Note: the PDK is modified. The flow below ran on ASAP7 with modified .lib files, in which the cells' delays, pin capacitances and power were randomly rescaled. The results are therefore not those of the original ASAP7. The other PDK files (.lef, .gds, wire RC) are unchanged.

## src/rtl/cic_decimator.sv

```systemverilog
// ---------------------------------------------------------------------------
// cic_decimator
//   Three-stage CIC decimator (differential delay 1, decimation R = 2^SET_DEC_LOG2)
//   for a signed mixer product. Integrators run at the input sample rate and
//   advance only on valid_i. Combs run once per decimated sample as a
//   one-register-per-stage pipeline. The top SET_OUT_WIDTH bits of the W-bit
//   comb result are clipped to the output range.
//
//   Optional build macro: CIC_ROUND_EN
//     defined   -> add 2^(W-SET_OUT_WIDTH-1) before truncation (round half up)
//     undefined -> plain truncation toward negative infinity, no adder
//
// Ports
//   clk_i    in   1              clock
//   rst_n_i  in   1              asynchronous active-low reset
//   clr_i    in   1              synchronous clear of all filter state
//   valid_i  in   1              input sample strobe
//   data_i   in   SET_IN_WIDTH   signed mixer product
//   valid_o  out  1              one-cycle pulse per decimated sample
//   data_o   out  SET_OUT_WIDTH  signed decimated sample (held between pulses)
//   sat_o    out  1              sticky saturation flag
// ---------------------------------------------------------------------------
module cic_decimator #(
  parameter int SET_IN_WIDTH  = 23,
  parameter int SET_DEC_LOG2  = 4,
  parameter int SET_OUT_WIDTH = 16
) (
  input  logic                            clk_i,
  input  logic                            rst_n_i,
  input  logic                            clr_i,
  input  logic                            valid_i,
  input  logic signed [SET_IN_WIDTH-1:0]  data_i,
  output logic                            valid_o,
  output logic signed [SET_OUT_WIDTH-1:0] data_o,
  output logic                            sat_o
);

  localparam int W  = SET_IN_WIDTH + 3 * SET_DEC_LOG2;
  localparam int SH = W - SET_OUT_WIDTH;

  localparam logic signed [SET_OUT_WIDTH-1:0] OUT_MAX = {1'b0, {(SET_OUT_WIDTH-1){1'b1}}};
  localparam logic signed [SET_OUT_WIDTH-1:0] OUT_MIN = {1'b1, {(SET_OUT_WIDTH-1){1'b0}}};

`ifdef CIC_ROUND_EN
  localparam logic [W:0] RND = {{(W-SH+1){1'b0}}, 1'b1, {(SH-1){1'b0}}};
`endif

  logic signed [W-1:0]          integ1, integ2, integ3;
  logic signed [W-1:0]          i1_nxt, i2_nxt, i3_nxt;
  logic signed [W-1:0]          c1, c2, c3;
  logic signed [W-1:0]          d1, d2, d3;
  logic [SET_DEC_LOG2-1:0]      cnt;
  logic                         dec_v, v1, v2, v3;
  logic [W:0]                   ext;
  logic [SET_OUT_WIDTH:0]       qv;
  logic                         clip;
  logic signed [SET_OUT_WIDTH-1:0] q_sat;

  // Integrator cascade for the current sample; the three adders are chained
  // so the registered state always equals the ideal CIC integrator outputs.
  always_comb begin
    i1_nxt = integ1 + {{(W-SET_IN_WIDTH){data_i[SET_IN_WIDTH-1]}}, data_i};
    i2_nxt = integ2 + i1_nxt;
    i3_nxt = integ3 + i2_nxt;
  end

  // Output quantiser: one guard bit above the comb result catches the carry
  // out of the rounding constant, so overflow shows up as a sign mismatch
  // between the guard bit and the output MSB.
  always_comb begin
    // NOTE: every always_comb output gets a default first so no path can infer a latch.
    ext   = '0;
    q_sat = '0;
`ifdef CIC_ROUND_EN
    ext = {c3[W-1], c3} + RND;
`else
    ext = {c3[W-1], c3};
`endif
    qv   = ext[W:SH];
    clip = qv[SET_OUT_WIDTH] ^ qv[SET_OUT_WIDTH-1];
    if (clip) q_sat = qv[SET_OUT_WIDTH] ? OUT_MIN : OUT_MAX;
    else      q_sat = qv[SET_OUT_WIDTH-1:0];
  end

  // Pipeline timing for a triggering sample accepted at edge E0:
  //   E0 integrators + dec_v, E1 comb1, E2 comb2, E3 comb3, E4 valid_o/data_o.
  always_ff @(posedge clk_i or negedge rst_n_i) begin
    // NOTE: sequential state uses non-blocking assignments so every register samples pre-edge values.
    if (!rst_n_i) begin
      integ1 <= '0; integ2 <= '0; integ3 <= '0;
      c1 <= '0; c2 <= '0; c3 <= '0;
      d1 <= '0; d2 <= '0; d3 <= '0;
      cnt <= '0;
      dec_v <= 1'b0; v1 <= 1'b0; v2 <= 1'b0; v3 <= 1'b0;
      valid_o <= 1'b0; data_o <= '0; sat_o <= 1'b0;
    end else if (clr_i) begin
      integ1 <= '0; integ2 <= '0; integ3 <= '0;
      c1 <= '0; c2 <= '0; c3 <= '0;
      d1 <= '0; d2 <= '0; d3 <= '0;
      cnt <= '0;
      dec_v <= 1'b0; v1 <= 1'b0; v2 <= 1'b0; v3 <= 1'b0;
      valid_o <= 1'b0; data_o <= '0; sat_o <= 1'b0;
    end else begin
      if (valid_i) begin
        integ1 <= i1_nxt;
        integ2 <= i2_nxt;
        integ3 <= i3_nxt;
        cnt    <= cnt + SET_DEC_LOG2'(1);
      end
      dec_v <= valid_i && (cnt == '1);

      v1 <= dec_v;
      if (dec_v) begin
        c1 <= integ3 - d1;
        d1 <= integ3;
      end

      v2 <= v1;
      if (v1) begin
        c2 <= c1 - d2;
        d2 <= c1;
      end

      v3 <= v2;
      if (v2) begin
        c3 <= c2 - d3;
        d3 <= c2;
      end

      valid_o <= v3;
      if (v3) begin
        data_o <= q_sat;
        sat_o  <= sat_o | clip;
      end
    end
  end

endmodule

```

## config.mk

```make
export PLATFORM = asap7
export DESIGN_NAME = cic_decimator
export DESIGN_NICKNAME = d
export VERILOG_FILES = /design/src/rtl/cic_decimator.sv
export SDC_FILE = /design/constraint.sdc
export NUM_CORES = 1
export LEC_CHECK = 0
export BC_NLDM_LIB_FILES = /design/modified/asap7sc7p5t_AO_RVT_FF_nldm_211120.lib /design/modified/asap7sc7p5t_INVBUF_RVT_FF_nldm_220122.lib /design/modified/asap7sc7p5t_OA_RVT_FF_nldm_211120.lib /design/modified/asap7sc7p5t_SIMPLE_RVT_FF_nldm_211120.lib /design/modified/asap7sc7p5t_SEQ_RVT_FF_nldm_220123.lib
export BUFFER_PORTS_ARGS = -buffer_cell BUFx2_ASAP7_75t_R
export CORE_ASPECT_RATIO = 1.4
export CORE_MARGIN = 1
export CORE_UTILIZATION = 40
export CORNER = BC
export CTS_CLUSTER_DIAMETER = 25
export DETAILED_ROUTE_END_ITERATION = 16
export PLACE_DENSITY = 0.61
export SLEW_MARGIN = 5
export SYNTH_ARGS = -nofsm -noshare
export SYNTH_HDL_FRONTEND = slang
export SYNTH_SLANG_ARGS = --single-unit
```

## constraint.sdc

```tcl
# times in ps, capacitances in fF
create_clock -name clk_i -period 2940 [get_ports clk_i]
set_input_delay 0 -clock clk_i [delete_from_list [all_inputs] [get_ports clk_i]]
set_output_delay 0 -clock clk_i [all_outputs]
set_load 1 [all_outputs]
```

## asap7_excerpts/config.mk

```make
# Some lines of asap7/config.mk
# A value set with ?= is a default, which the design's own settings replace.
export DONT_USE_CELLS          = *x1p*_ASAP7* *xp*_ASAP7*
export DONT_USE_CELLS          += SDF* ICG*
export PLACE_DENSITY ?= 0.60
export MIN_ROUTING_LAYER       ?= M2
export MIN_CLK_ROUTING_LAYER   ?= M4
export MAX_ROUTING_LAYER       ?= M7
```

## asap7_excerpts/tech.lef

```lef
# Some lines of asap7/lef/asap7_tech_1x_201209.lef
LAYER M1
  TYPE ROUTING ;
  DIRECTION VERTICAL ;
  PITCH 0.036 ;
  WIDTH 0.018 ;
END M1
LAYER M2
  TYPE ROUTING ;
  DIRECTION HORIZONTAL ;
  WIDTH 0.018 ;
  PITCH 0.045 0.036 ;
END M2
LAYER M3
  TYPE ROUTING ;
  DIRECTION VERTICAL ;
  PITCH 0.036 ;
  WIDTH 0.018 ;
END M3
LAYER M4
  TYPE ROUTING ;
  DIRECTION HORIZONTAL ;
  PITCH 0.048 ;
  WIDTH 0.024 ;
END M4
LAYER M5
  TYPE ROUTING ;
  DIRECTION VERTICAL ;
  PITCH 0.048 ;
  WIDTH 0.024 ;
END M5
LAYER M6
  TYPE ROUTING ;
  DIRECTION HORIZONTAL ;
  PITCH 0.064 ;
  WIDTH 0.032 ;
END M6
LAYER M7
  TYPE ROUTING ;
  DIRECTION VERTICAL ;
  PITCH 0.064 ;
  WIDTH 0.032 ;
  TYPE ROUTING ;
  DIRECTION VERTICAL ;
END M7
# Some lines of asap7/lef/asap7sc7p5t_28_R_1x_220121a.lef
SITE asap7sc7p5t
  CLASS CORE ;
  SIZE 0.054 BY 0.270 ;
END asap7sc7p5t
```

## asap7_excerpts/setRC.tcl

```tcl
# Some lines of asap7/setRC.tcl
# Resistance in kohm and capacitance in fF, per um of wire. Final timing uses extracted values instead.
set_layer_rc -layer M2 -resistance 4.62311E-02 -capacitance 1.84542E-01
set_layer_rc -layer M3 -resistance 3.63251E-02 -capacitance 1.53955E-01
set_layer_rc -layer M4 -resistance 2.03083E-02 -capacitance 1.89434E-01
set_layer_rc -layer M5 -resistance 1.93005E-02 -capacitance 1.71593E-01
set_layer_rc -layer M6 -resistance 1.18619E-02 -capacitance 1.76146E-01
set_layer_rc -layer M7 -resistance 1.25311E-02 -capacitance 1.47030E-01
set_wire_rc -signal -resistance 3.23151E-02 -capacitance 1.73323E-01
set_wire_rc -clock -resistance 5.13971E-02 -capacitance 1.44549E-01
```

## asap7_excerpts/modified/cells.lib

```liberty
/* Modified .lib (not the original ASAP7 values) */
/* Excerpt of the modified library that the flow read. It holds, for a selection of cell families,
   the type with the most instances after synthesis. It also covers part of the worst setup path
   after synthesis. Some of that path's arcs have their delay table, with only the index points near
   the path's slews and loads. Of an arc's conditions, only those that set its delay on the path are
   kept. Further tables are examples, with their first few index points only. Units and nominal
   conditions, the same in each file, are given once. Other cells, attributes and tables are
   omitted. */
/* /design/modified/asap7sc7p5t_AO_RVT_FF_nldm_211120.lib (modified) */
library (asap7sc7p5t_AO_RVT_FF_nldm_211120) {
  delay_model : table_lookup;
  capacitive_load_unit (1,ff);
  leakage_power_unit : "1pW";
  time_unit : "1ps";
  voltage_unit : "1V";
  nom_voltage : 0.77;
  lu_table_template (delay_template_7x7_x1) {
    variable_1 : input_net_transition;
    variable_2 : total_output_net_capacitance;
  }
  cell (AO21x1_ASAP7_75t_R) {
    area : 0.08748;
    leakage_power () {
      value : 94.3174;
    }
    pin (Y) {
      direction : output;
      function : "(A1 * A2) + (B)";
      max_capacitance : 46.08;
      timing () {
        related_pin : "A1";
        timing_sense : positive_unate;
        timing_type : combinational;
        cell_fall (delay_template_7x7_x1) {
          index_1 ("10, 20, 40");
          index_2 ("1.44, 2.88");
          values ( \
            "27.4364, 33.2319", \
            "31.8645, 37.6709", \
            "38.3791, 44.3521" \
          );
        }
      }
    }
    pin (A1) {
      direction : input;
      capacitance : 0.471206;
    }
    pin (A2) {
      direction : input;
      capacitance : 0.481971;
    }
    pin (B) {
      direction : input;
      capacitance : 0.482192;
    }
  }
}
/* /design/modified/asap7sc7p5t_INVBUF_RVT_FF_nldm_220122.lib (modified) */
library (asap7sc7p5t_INVBUF_RVT_FF_nldm_211120) {
  lu_table_template (delay_template_7x7_x1) {
    variable_1 : input_net_transition;
    variable_2 : total_output_net_capacitance;
  }
  cell (BUFx2_ASAP7_75t_R) {
    area : 0.0729;
    leakage_power () {
      value : 74.8016;
    }
    pin (Y) {
      direction : output;
      function : "A";
      max_capacitance : 92.16;
      timing () {
        related_pin : "A";
        timing_sense : positive_unate;
        timing_type : combinational;
        cell_rise (delay_template_7x7_x1) {
          index_1 ("5, 10");
          index_2 ("1.44, 2.88");
          values ( \
            "18.6078, 21.9614", \
            "20.8438, 24.1888" \
          );
        }
      }
    }
    pin (A) {
      direction : input;
      capacitance : 0.4097;
    }
  }
  cell (INVx1_ASAP7_75t_R) {
    area : 0.04374;
    leakage_power () {
      value : 46.9673;
    }
    pin (Y) {
      direction : output;
      function : "!A";
      max_capacitance : 46.08;
      timing () {
        related_pin : "A";
        timing_sense : negative_unate;
        timing_type : combinational;
        cell_fall (delay_template_7x7_x1) {
          index_1 ("10, 20, 40, 80, 160");
          index_2 ("0.72, 1.44");
          values ( \
            "8.09729, 10.8733", \
            "10.1947, 13.9195", \
            "12.8109, 17.8329", \
            "15.9004, 22.6393", \
            "19.24, 28.2287" \
          );
        }
      }
    }
    pin (A) {
      direction : input;
      capacitance : 0.64953;
    }
  }
}
/* /design/modified/asap7sc7p5t_OA_RVT_FF_nldm_211120.lib (modified) */
library (asap7sc7p5t_OA_RVT_FF_nldm_211120) {
  lu_table_template (delay_template_7x7_x1) {
    variable_1 : input_net_transition;
    variable_2 : total_output_net_capacitance;
  }
  power_lut_template (power_template_7x7_x1) {
    variable_1 : input_transition_time;
    variable_2 : total_output_net_capacitance;
  }
  cell (OA211x2_ASAP7_75t_R) {
    area : 0.11664;
    leakage_power () {
      value : 139.535;
    }
    pin (Y) {
      direction : output;
      function : "(A1 * B * C) + (A2 * B * C)";
      max_capacitance : 92.16;
      timing () {
        related_pin : "A1";
        timing_sense : positive_unate;
        timing_type : combinational;
        cell_rise (delay_template_7x7_x1) {
          index_1 ("20, 40");
          index_2 ("1.44, 2.88");
          values ( \
            "27.5092, 30.8513", \
            "32.7616, 36.1502" \
          );
        }
      }
      internal_power () {
        related_pin : "C";
        when : "(!A1 * A2 * B)";
        rise_power (power_template_7x7_x1) {
          index_1 ("5, 10");
          index_2 ("1.44, 2.88");
          values ( \
            "0.181403, 0.186145", \
            "0.179721, 0.184303" \
          );
        }
      }
    }
    pin (A1) {
      direction : input;
      capacitance : 0.351758;
    }
    pin (A2) {
      direction : input;
      capacitance : 0.370772;
    }
    pin (B) {
      direction : input;
      capacitance : 0.284061;
    }
    pin (C) {
      direction : input;
      capacitance : 0.29072;
    }
  }
}
/* /design/modified/asap7sc7p5t_SIMPLE_RVT_FF_nldm_211120.lib (modified) */
library (asap7sc7p5t_SIMPLE_RVT_FF_nldm_250407) {
  lu_table_template (delay_template_7x7) {
    variable_1 : input_net_transition;
    variable_2 : total_output_net_capacitance;
  }
  power_lut_template (power_template_7x7) {
    variable_1 : input_transition_time;
    variable_2 : total_output_net_capacitance;
  }
  cell (AND2x2_ASAP7_75t_R) {
    area : 0.08748;
    cell_leakage_power : 101.442;
    leakage_power () {
      value : 101.442;
    }
    pin (Y) {
      direction : output;
      function : "(A * B)";
      max_capacitance : 92.16;
      timing () {
        related_pin : "A";
        timing_sense : positive_unate;
        timing_type : combinational;
        cell_fall (delay_template_7x7) {
          index_1 ("10, 20");
          index_2 ("1.44, 2.88");
          values ( \
            "27.7029, 31.4934", \
            "33.2904, 37.0828" \
          );
        }
      }
    }
    pin (A) {
      direction : input;
      capacitance : 0.424145;
    }
    pin (B) {
      direction : input;
      capacitance : 0.432758;
    }
  }
  cell (MAJx2_ASAP7_75t_R) {
    area : 0.13122;
    cell_leakage_power : 107.23;
    leakage_power () {
      value : 107.23;
    }
    pin (Y) {
      direction : output;
      function : "(A * B) + (A * C) + (B * C)";
      max_capacitance : 92.16;
      timing () {
        related_pin : "B";
        timing_sense : positive_unate;
        timing_type : combinational;
        when : "(A * !C)";
        cell_fall (delay_template_7x7) {
          index_1 ("20, 40");
          index_2 ("1.44, 2.88");
          values ( \
            "39.0906, 43.0599", \
            "47.4029, 51.5134" \
          );
        }
      }
    }
    pin (A) {
      direction : input;
      capacitance : 0.448861;
    }
    pin (B) {
      direction : input;
      capacitance : 0.850476;
    }
    pin (C) {
      direction : input;
      capacitance : 0.732401;
    }
  }
  cell (NAND2x1_ASAP7_75t_R) {
    area : 0.08748;
    cell_leakage_power : 66.4507;
    leakage_power () {
      value : 66.4507;
    }
    pin (Y) {
      direction : output;
      function : "(!A) + (!B)";
      max_capacitance : 46.08;
      timing () {
        related_pin : "A";
        timing_sense : negative_unate;
        timing_type : combinational;
        cell_rise (delay_template_7x7) {
          index_1 ("5, 10");
          index_2 ("0.72, 1.44");
          values ( \
            "11.7875, 14.8309", \
            "14.2788, 17.3405" \
          );
        }
      }
    }
    pin (A) {
      direction : input;
      capacitance : 0.830815;
    }
    pin (B) {
      direction : input;
      capacitance : 0.832023;
    }
  }
  cell (NOR2x1_ASAP7_75t_R) {
    area : 0.08748;
    cell_leakage_power : 62.3871;
    leakage_power () {
      value : 62.3871;
    }
    pin (Y) {
      direction : output;
      function : "(!A * !B)";
      max_capacitance : 46.08;
      timing () {
        related_pin : "A";
        timing_sense : negative_unate;
        timing_type : combinational;
        cell_rise (delay_template_7x7) {
          index_1 ("5, 10, 20");
          index_2 ("0.72, 1.44");
          values ( \
            "12.4933, 15.9716", \
            "14.7373, 18.3267", \
            "17.6284, 21.9079" \
          );
        }
      }
    }
    pin (A) {
      direction : input;
      capacitance : 0.893341;
    }
    pin (B) {
      direction : input;
      capacitance : 0.905436;
    }
  }
  cell (OR2x2_ASAP7_75t_R) {
    area : 0.08748;
    cell_leakage_power : 107.867;
    leakage_power () {
      value : 107.867;
    }
    pin (Y) {
      direction : output;
      function : "(A) + (B)";
      max_capacitance : 92.16;
    }
    pin (A) {
      direction : input;
      capacitance : 0.522448;
    }
    pin (B) {
      direction : input;
      capacitance : 0.520558;
    }
  }
  cell (OR4x1_ASAP7_75t_R) {
    area : 0.10206;
    pin (Y) {
      direction : output;
      function : "(A) + (B) + (C) + (D)";
      max_capacitance : 46.08;
      timing () {
        related_pin : "D";
        timing_sense : positive_unate;
        timing_type : combinational;
        cell_fall (delay_template_7x7) {
          index_1 ("10, 20");
          index_2 ("0.72, 1.44, 2.88");
          values ( \
            "51.2312, 56.8386, 66.0075", \
            "54.1683, 59.7911, 68.9596" \
          );
        }
      }
    }
    pin (A) {
      direction : input;
      capacitance : 0.597806;
    }
    pin (B) {
      direction : input;
      capacitance : 0.558417;
    }
    pin (C) {
      direction : input;
      capacitance : 0.557224;
    }
    pin (D) {
      direction : input;
      capacitance : 0.573703;
    }
  }
  cell (TIEHIx1_ASAP7_75t_R) {
    area : 0.04374;
    cell_leakage_power : 0.769713;
    leakage_power () {
      value : 0.769713;
    }
    pin (H) {
      direction : output;
      function : "1";
    }
  }
  cell (XNOR2x2_ASAP7_75t_R) {
    area : 0.16038;
    cell_leakage_power : 154.365;
    leakage_power () {
      value : 154.365;
    }
    pin (Y) {
      direction : output;
      function : "(A * B) + (!A * !B)";
      max_capacitance : 92.16;
      timing () {
        related_pin : "B";
        timing_sense : non_unate;
        timing_type : combinational;
        cell_rise (delay_template_7x7) {
          index_1 ("5, 10, 20, 40, 80");
          index_2 ("1.44, 2.88");
          values ( \
            "40.7636, 45.3325", \
            "43.7135, 48.2683", \
            "49.0084, 53.5605", \
            "56.2478, 60.8045", \
            "66.7023, 71.2824" \
          );
        }
      }
      internal_power () {
        related_pin : "B";
        rise_power (power_template_7x7) {
          index_1 ("5, 10");
          index_2 ("1.44, 2.88");
          values ( \
            "0.973758, 0.989125", \
            "0.964455, 0.978903" \
          );
        }
      }
    }
    pin (A) {
      direction : input;
      capacitance : 0.822502;
    }
    pin (B) {
      direction : input;
      capacitance : 0.770898;
    }
  }
}
/* /design/modified/asap7sc7p5t_SEQ_RVT_FF_nldm_220123.lib (modified) */
library (asap7sc7p5t_SEQ_RVT_FF_nldm_220123) {
  lu_table_template (delay_template_7x7) {
    variable_1 : input_net_transition;
    variable_2 : total_output_net_capacitance;
  }
  power_lut_template (passive_power_template_7x1) {
    variable_1 : input_transition_time;
  }
  cell (DFFASRHQNx1_ASAP7_75t_R) {
    area : 0.37908;
    leakage_power () {
      value : 232.619;
    }
    pin (QN) {
      direction : output;
      function : "IQN";
      max_capacitance : 46.08;
      timing () {
        related_pin : "CLK";
        timing_sense : non_unate;
        timing_type : rising_edge;
        cell_rise (delay_template_7x7) {
          index_1 ("5, 10");
          index_2 ("0.72, 1.44, 2.88, 5.76");
          values ( \
            "50.2437, 55.0471, 62.9753, 76.1374", \
            "52.3042, 57.1214, 65.0534, 78.2128" \
          );
        }
      }
    }
    pin (CLK) {
      direction : input;
      capacitance : 0.488057;
      internal_power () {
        when : "(!D * !RESETN * !SETN * !QN)";
        rise_power (passive_power_template_7x1) {
          index_1 ("5, 10");
          values ( \
            "0.183975, 0.181313" \
          );
        }
      }
    }
    pin (D) {
      direction : input;
      capacitance : 0.604726;
    }
    pin (RESETN) {
      direction : input;
      capacitance : 0.778822;
    }
    pin (SETN) {
      direction : input;
      capacitance : 1.12953;
    }
    ff (IQN,IQNN) {
      clear : "!SETN";
      clocked_on : "CLK";
      next_state : "!D";
      preset : "!RESETN";
    }
  }
}
```

The following results are with the modified .lib, not the original.
* The excerpt's cells in the synthesized netlist
Cells by type:
- DFFASRHQNx1 | count 321, area of all instances 121.685 um^2
- BUFx2 | count 291, area of all instances 21.214 um^2
- NAND2x1 | count 269, area of all instances 23.532 um^2
- INVx1 | count 258, area of all instances 11.285 um^2
- XNOR2x2 | count 254, area of all instances 40.737 um^2
- AND2x2 | count 206, area of all instances 18.021 um^2
- OA211x2 | count 203, area of all instances 23.678 um^2
- AO21x1 | count 167, area of all instances 14.609 um^2
- MAJx2 | count 104, area of all instances 13.647 um^2
- OR2x2 | count 78, area of all instances 6.823 um^2
- NOR2x1 | count 59, area of all instances 5.161 um^2
- OR4x1 | count 31, area of all instances 3.164 um^2
- TIEHIx1 | count 1, area of all instances 0.044 um^2
- types not in the excerpt (41) | count 880, area of all instances 114.774 um^2
- total | count 3122, area of all instances 418.373 um^2

* Slew, load and delay along the worst setup path after synthesis
Ideal clock, no wire load.
Launch: kind reg2reg, clock arrival at the launching flip-flop 0.0 ps
Arc by arc:
- DFFASRHQNx1 | pins CLK->QN, transitions rise->rise, input transition 0.0 ps, fanout 3, load 1.94 fF, arc delay 55.7 ps, output arrival 55.7 ps
- INVx1 | pins A->Y, transitions rise->fall, input transition 29.3 ps, fanout 3, load 1.18 fF, arc delay 14.2 ps, output arrival 69.9 ps
- AND2x2 | pins A->Y, transitions fall->fall, input transition 17.3 ps, fanout 1, load 1.12 fF, arc delay 30.9 ps, output arrival 100.9 ps
- FAx1 | pins CI->CON, transitions fall->rise, input transition 11.2 ps, fanout 3, load 2.15 fF, arc delay 36.0 ps, output arrival 136.9 ps
- XNOR2x2 | pins B->Y, transitions rise->rise, input transition 62.9 ps, fanout 1, load 0.77 fF, arc delay 60.1 ps, output arrival 197.0 ps
- XNOR2x2 | pins B->Y, transitions rise->fall, input transition 16.9 ps, fanout 3, load 2.63 fF, arc delay 58.7 ps, output arrival 255.7 ps
- FAx1 | pins CI->SN, transitions fall->rise, input transition 23.7 ps, fanout 3, load 2.52 fF, arc delay 82.7 ps, output arrival 338.4 ps
- INVx1 | pins A->Y, transitions rise->fall, input transition 90.2 ps, fanout 1, load 0.85 fF, arc delay 17.6 ps, output arrival 356.0 ps
- MAJx2 | pins B->Y, transitions fall->fall, input transition 25.9 ps, fanout 2, load 0.95 fF, arc delay 40.2 ps, output arrival 396.2 ps
- AND2x2 | pins B->Y, transitions fall->fall, input transition 13.1 ps, fanout 4, load 2.29 fF, arc delay 30.0 ps, output arrival 426.3 ps
- OR4x1 | pins D->Y, transitions fall->fall, input transition 17.3 ps, fanout 1, load 0.42 fF, arc delay 51.0 ps, output arrival 477.3 ps
- AND2x2 | pins A->Y, transitions fall->fall, input transition 17.5 ps, fanout 3, load 1.78 fF, arc delay 32.8 ps, output arrival 510.0 ps
- [3 not listed]
- AO221x1 | pins C->Y, transitions fall->fall, input transition 10.8 ps, fanout 2, load 0.87 fF, arc delay 34.9 ps, output arrival 622.4 ps
- AO32x1 | pins A3->Y, transitions fall->fall, input transition 15.0 ps, fanout 3, load 1.53 fF, arc delay 41.2 ps, output arrival 663.6 ps
- AOI211x1 | pins A1->Y, transitions fall->rise, input transition 19.3 ps, fanout 1, load 0.73 fF, arc delay 18.6 ps, output arrival 682.2 ps
- MAJx2 | pins C->Y, transitions rise->rise, input transition 23.4 ps, fanout 3, load 2.06 fF, arc delay 34.2 ps, output arrival 716.4 ps
- AND4x1 | pins C->Y, transitions rise->rise, input transition 17.8 ps, fanout 3, load 1.26 fF, arc delay 42.4 ps, output arrival 758.8 ps
- OA211x2 | pins A1->Y, transitions rise->rise, input transition 23.0 ps, fanout 2, load 1.32 fF, arc delay 28.0 ps, output arrival 786.8 ps
- OAI21x1 | pins A1->Y, transitions rise->fall, input transition 11.8 ps, fanout 3, load 2.03 fF, arc delay 11.3 ps, output arrival 798.2 ps
- AO21x1 | pins A1->Y, transitions fall->fall, input transition 19.2 ps, fanout 3, load 2.16 fF, arc delay 34.4 ps, output arrival 832.6 ps
- OA221x2 | pins A2->Y, transitions fall->fall, input transition 21.8 ps, fanout 1, load 0.70 fF, arc delay 35.1 ps, output arrival 867.6 ps
- XNOR2x2 | pins B->Y, transitions fall->rise, input transition 9.6 ps, fanout 1, load 0.42 fF, arc delay 40.3 ps, output arrival 907.9 ps
- OA21x2 | pins A2->Y, transitions rise->rise, input transition 12.8 ps, fanout 1, load 0.41 fF, arc delay 18.2 ps, output arrival 926.1 ps
- BUFx2 | pins A->Y, transitions rise->rise, input transition 7.0 ps, fanout 1, load 0.60 fF, arc delay 17.6 ps, output arrival 943.6 ps
End of the path: arrival time 943.6 ps, data required time 2919.9 ps, setup slack 1976.3 ps

The following results are with the modified .lib, not the original.
==> results.yml <==
detailed_routing:
  top_layer: "M5"
  ant_nets: 0
  vias: 27500
  drt-initial-drc-count: 633
  wl_per_cell_um: 2.21
  wl_um: 8000
  drc_errors: 0
  wl_m4_um: 384
  routed_via_density: 7.59
  dr.pass1.iters: 6
  m3WireLength_um: 4380
  drt-m2-wl_um: 3120
synthesis:
  async_flop_share: 1.00
  ys_top_cells_by_area: "DFFASRHQNx1, XNOR2x2, OA211x2"
  ys_seq_area_frac: 0.291
  synth_area_leader_cell: "DFFASRHQNx1"
  synth_xor_area_frac: 0.125
  ys_warn_count: 1
  synth_compound_area_frac: 0.264
  synth_seq_cells: 321
  netlist.area_leader.share: 0.291
  synthFlopType: "DFFASRHQNx1"
  synthesis.area_sq_um: 418
  syn_avg_cell_area_sq_um: 0.134
  yosys.area_share.simple: 0.202
  synth_cells: 3122
  synth_fa_ha_area_frac: 0.0370
  synth.distinct_cells: 54
  synth_comb_area_leader: "compound AO/OA/AOI/OAI gates"
cells_and_area:
  num_antenna_cells: 0
  area_growth_pct: 4.60
  design_area_sq_um: 438
  layout_common_cells: "DFFASRHQNx1, TIEHIx1, NAND2x1"
  nets: 3293
  drive_gt1_frac: 0.365
floorplan:
  chipHeight_um: 40.3
  die_width_um: 29.3
  coreArea_sq_um: 1040
  die_area_sq_um: 1180
  rows: 141
  io_pins: 45
  start_util: 0.403
setup_path:
  endpoint_kind: "flip-flop"
  arrival_ps: 1094
  endpoint: "integ3[30]"
  worstSetupPathType: "flip-flop to flip-flop"
  critPathRequiredTime_ps: 3021
  slowest_stage: "FAx1"
  crit_top_cell: "AND2x2"
  start_kind: "flip-flop"
  rr_worst_depth: 25
  slowest_delay_ps: 89
  rr_startpoint: "integ1[0]"
  crit_fanout: 4
  startpoint: "integ1[0]"
  rrSetupSlack_ps: 1927
  worstReg2RegEnd: "integ3[30]"
power:
  power_density_nw_per_um2: 1580
  peakVddDrop_mv: 0.579
  leakagePower_nw: 280
sta:
  max_slew_margin: 0.0358
  tightest_slew_ps: 309
  slew_viol_final: 0
  rsz0062_at_grt: "false"
  finalSetupViolCount: 0
  finalCriticalPeriod_ps: 1013
  fin_tns_setup_ps: 0
  fmax_ghz: 0.988
  hold_viol_final: 0
  skew_ps: 9.61
  finalCritPeriodShare: 0.344
clock_tree:
  clock_latency_ps: 103
  post-cts-setup-buffers: 0
  clockBufferDepth: 3
  cts_tree: "done"
  path_clk_slew_ps: 16
  h-tree-depth: 1
  cts_root_buffer: "BUFx8"
  cts-buffers-inserted: 24
  cts_sinks: 321
run_status:
  status: "finished, final reports clean"
placement:
  hpwl_um: 5920
  dpl_cell_area_sq_um: 426
  gp_congestion: 0.576
  port_buffers: 43
grt:
  grt_first_pass_wirelength_um: 12600
  grt_pass1_vias: 24800
  grt_use_total: 0.0798
  grt_max_degree: 103
  grt-ovfl-total: 0
worst_hold_path:
  hold_path.class: "input port to asynchronous set/reset pin"
job:
  cap_violations: 0
==> area by class of cell <==
cell class	count	area (sq um)
fill	5312	601
multi-input combinational	2237	263
sequential	321	122
tie	322	14.1
inverter	259	11.4
tap	353	10.3
clock buffer	32	8.49
timing repair buffer	92	7.46
clock inverter	11	1.21
==> cells in the mapped netlist, types with 52 or more instances <==
cell type / n
OAI22x1: 101
BUFx2: 291
OR2x2: 78
MAJx2: 104
OA21x2: 77
XOR2x2: 60
NOR2x1: 59
OA211x2: 203
NAND2x1: 269
AO21x1: 167
AND4x1: 52
INVx1: 258
DFFASRHQNx1: 321
XNOR2x2: 254
OR3x1: 61
AND2x2: 206
AND3x1: 114
==> what timing repair did <==
action / CTS / global route
hold buffers: 31 / 0
hold endpoints to repair: 238 / 0
endpoints found under the setup margin: 0 / 0
==> worst min path at each step <==
stage               cells after the start  slack [ps]       from         to
global route                            6           5  data_i[0]  integ2[0]
global placement                        1          17    rst_n_i  integ1[3]
finish                                  6           7    rst_n_i  integ1[3]
floorplan                               0         -23    rst_n_i      c1[0]
CTS                                     6         0.5  data_i[0]  integ2[0]
detailed placement                      1          13    rst_n_i  integ1[3]
==> cell families after synthesis <==
kind of cell    after synthesis
simple gates                918
xor+xnor                    326
buf+inv                     562
other cells                   2
fa+ha+maj                   113
flops                       321
compound gates              880
==> stage by stage <==
step | cells | hold WS [ps] | setup slack (ps) | utilization | total power [mW]
6_report | 3627 | 7.17 | 1927 | 0.422 | 0.692
3_5_place_dp | 3553 | 13.1 | 1935 | 0.410 | 0.573
5_1_grt | 3627 | 4.75 | 1887 | 0.422 | 0.727
3_3_place_gp | 3553 | 17.4 | 1940 | 0.410 | 0.571
4_1_cts | 3627 | 0.530 | 1927 | 0.422 | 0.693
2_1_floorplan | 3442 | -23.0 | 1976 | - | 0.523
==> worst max-delay path: cells and delay by family (launching register included) <==
kind,cells,cell delay [ps]
adders and majority gates,4,205
xor gates and xnor gates,2,122
AOI/OAI and AO/OA,9,266
buffers and inverters,2,34
and+or+nand+nor,8,295
DFF,1,64
==> routing by layer <==
| layer | GRT usage | vias to the layer above |
|---|---|---|
| M4 | 0.00905 | 74 |
| M3 | 0.183 | 794 |
| M7 | 0 | - |
| M5 | 0.0111 | 0 |
| M2 | 0.180 | 15900 |
| M6 | 0 | 0 |
| M1 | - | 10800 |
==> sequential cells by signal, indices dropped and copies added (netlist names), 4 cells and up <==
signal / flops
c1: 35
c2: 35
c3: 16
cnt: 4
d1: 35
d2: 35
d3: 35
data_o: 16
integ1: 35
integ2: 35
integ3: 35
==> where the power goes <==
group | total (mW) | switching (mW) | leakage (nW) | internal [mW]
clock | 0.118 | 0.0621 | 8.34 | 0.0556
sequential | 0.0910 | 0.0234 | 39.9 | 0.0675
combinational | 0.483 | 0.258 | 232 | 0.225
Note: power is estimated with default switching activity, not from simulation.
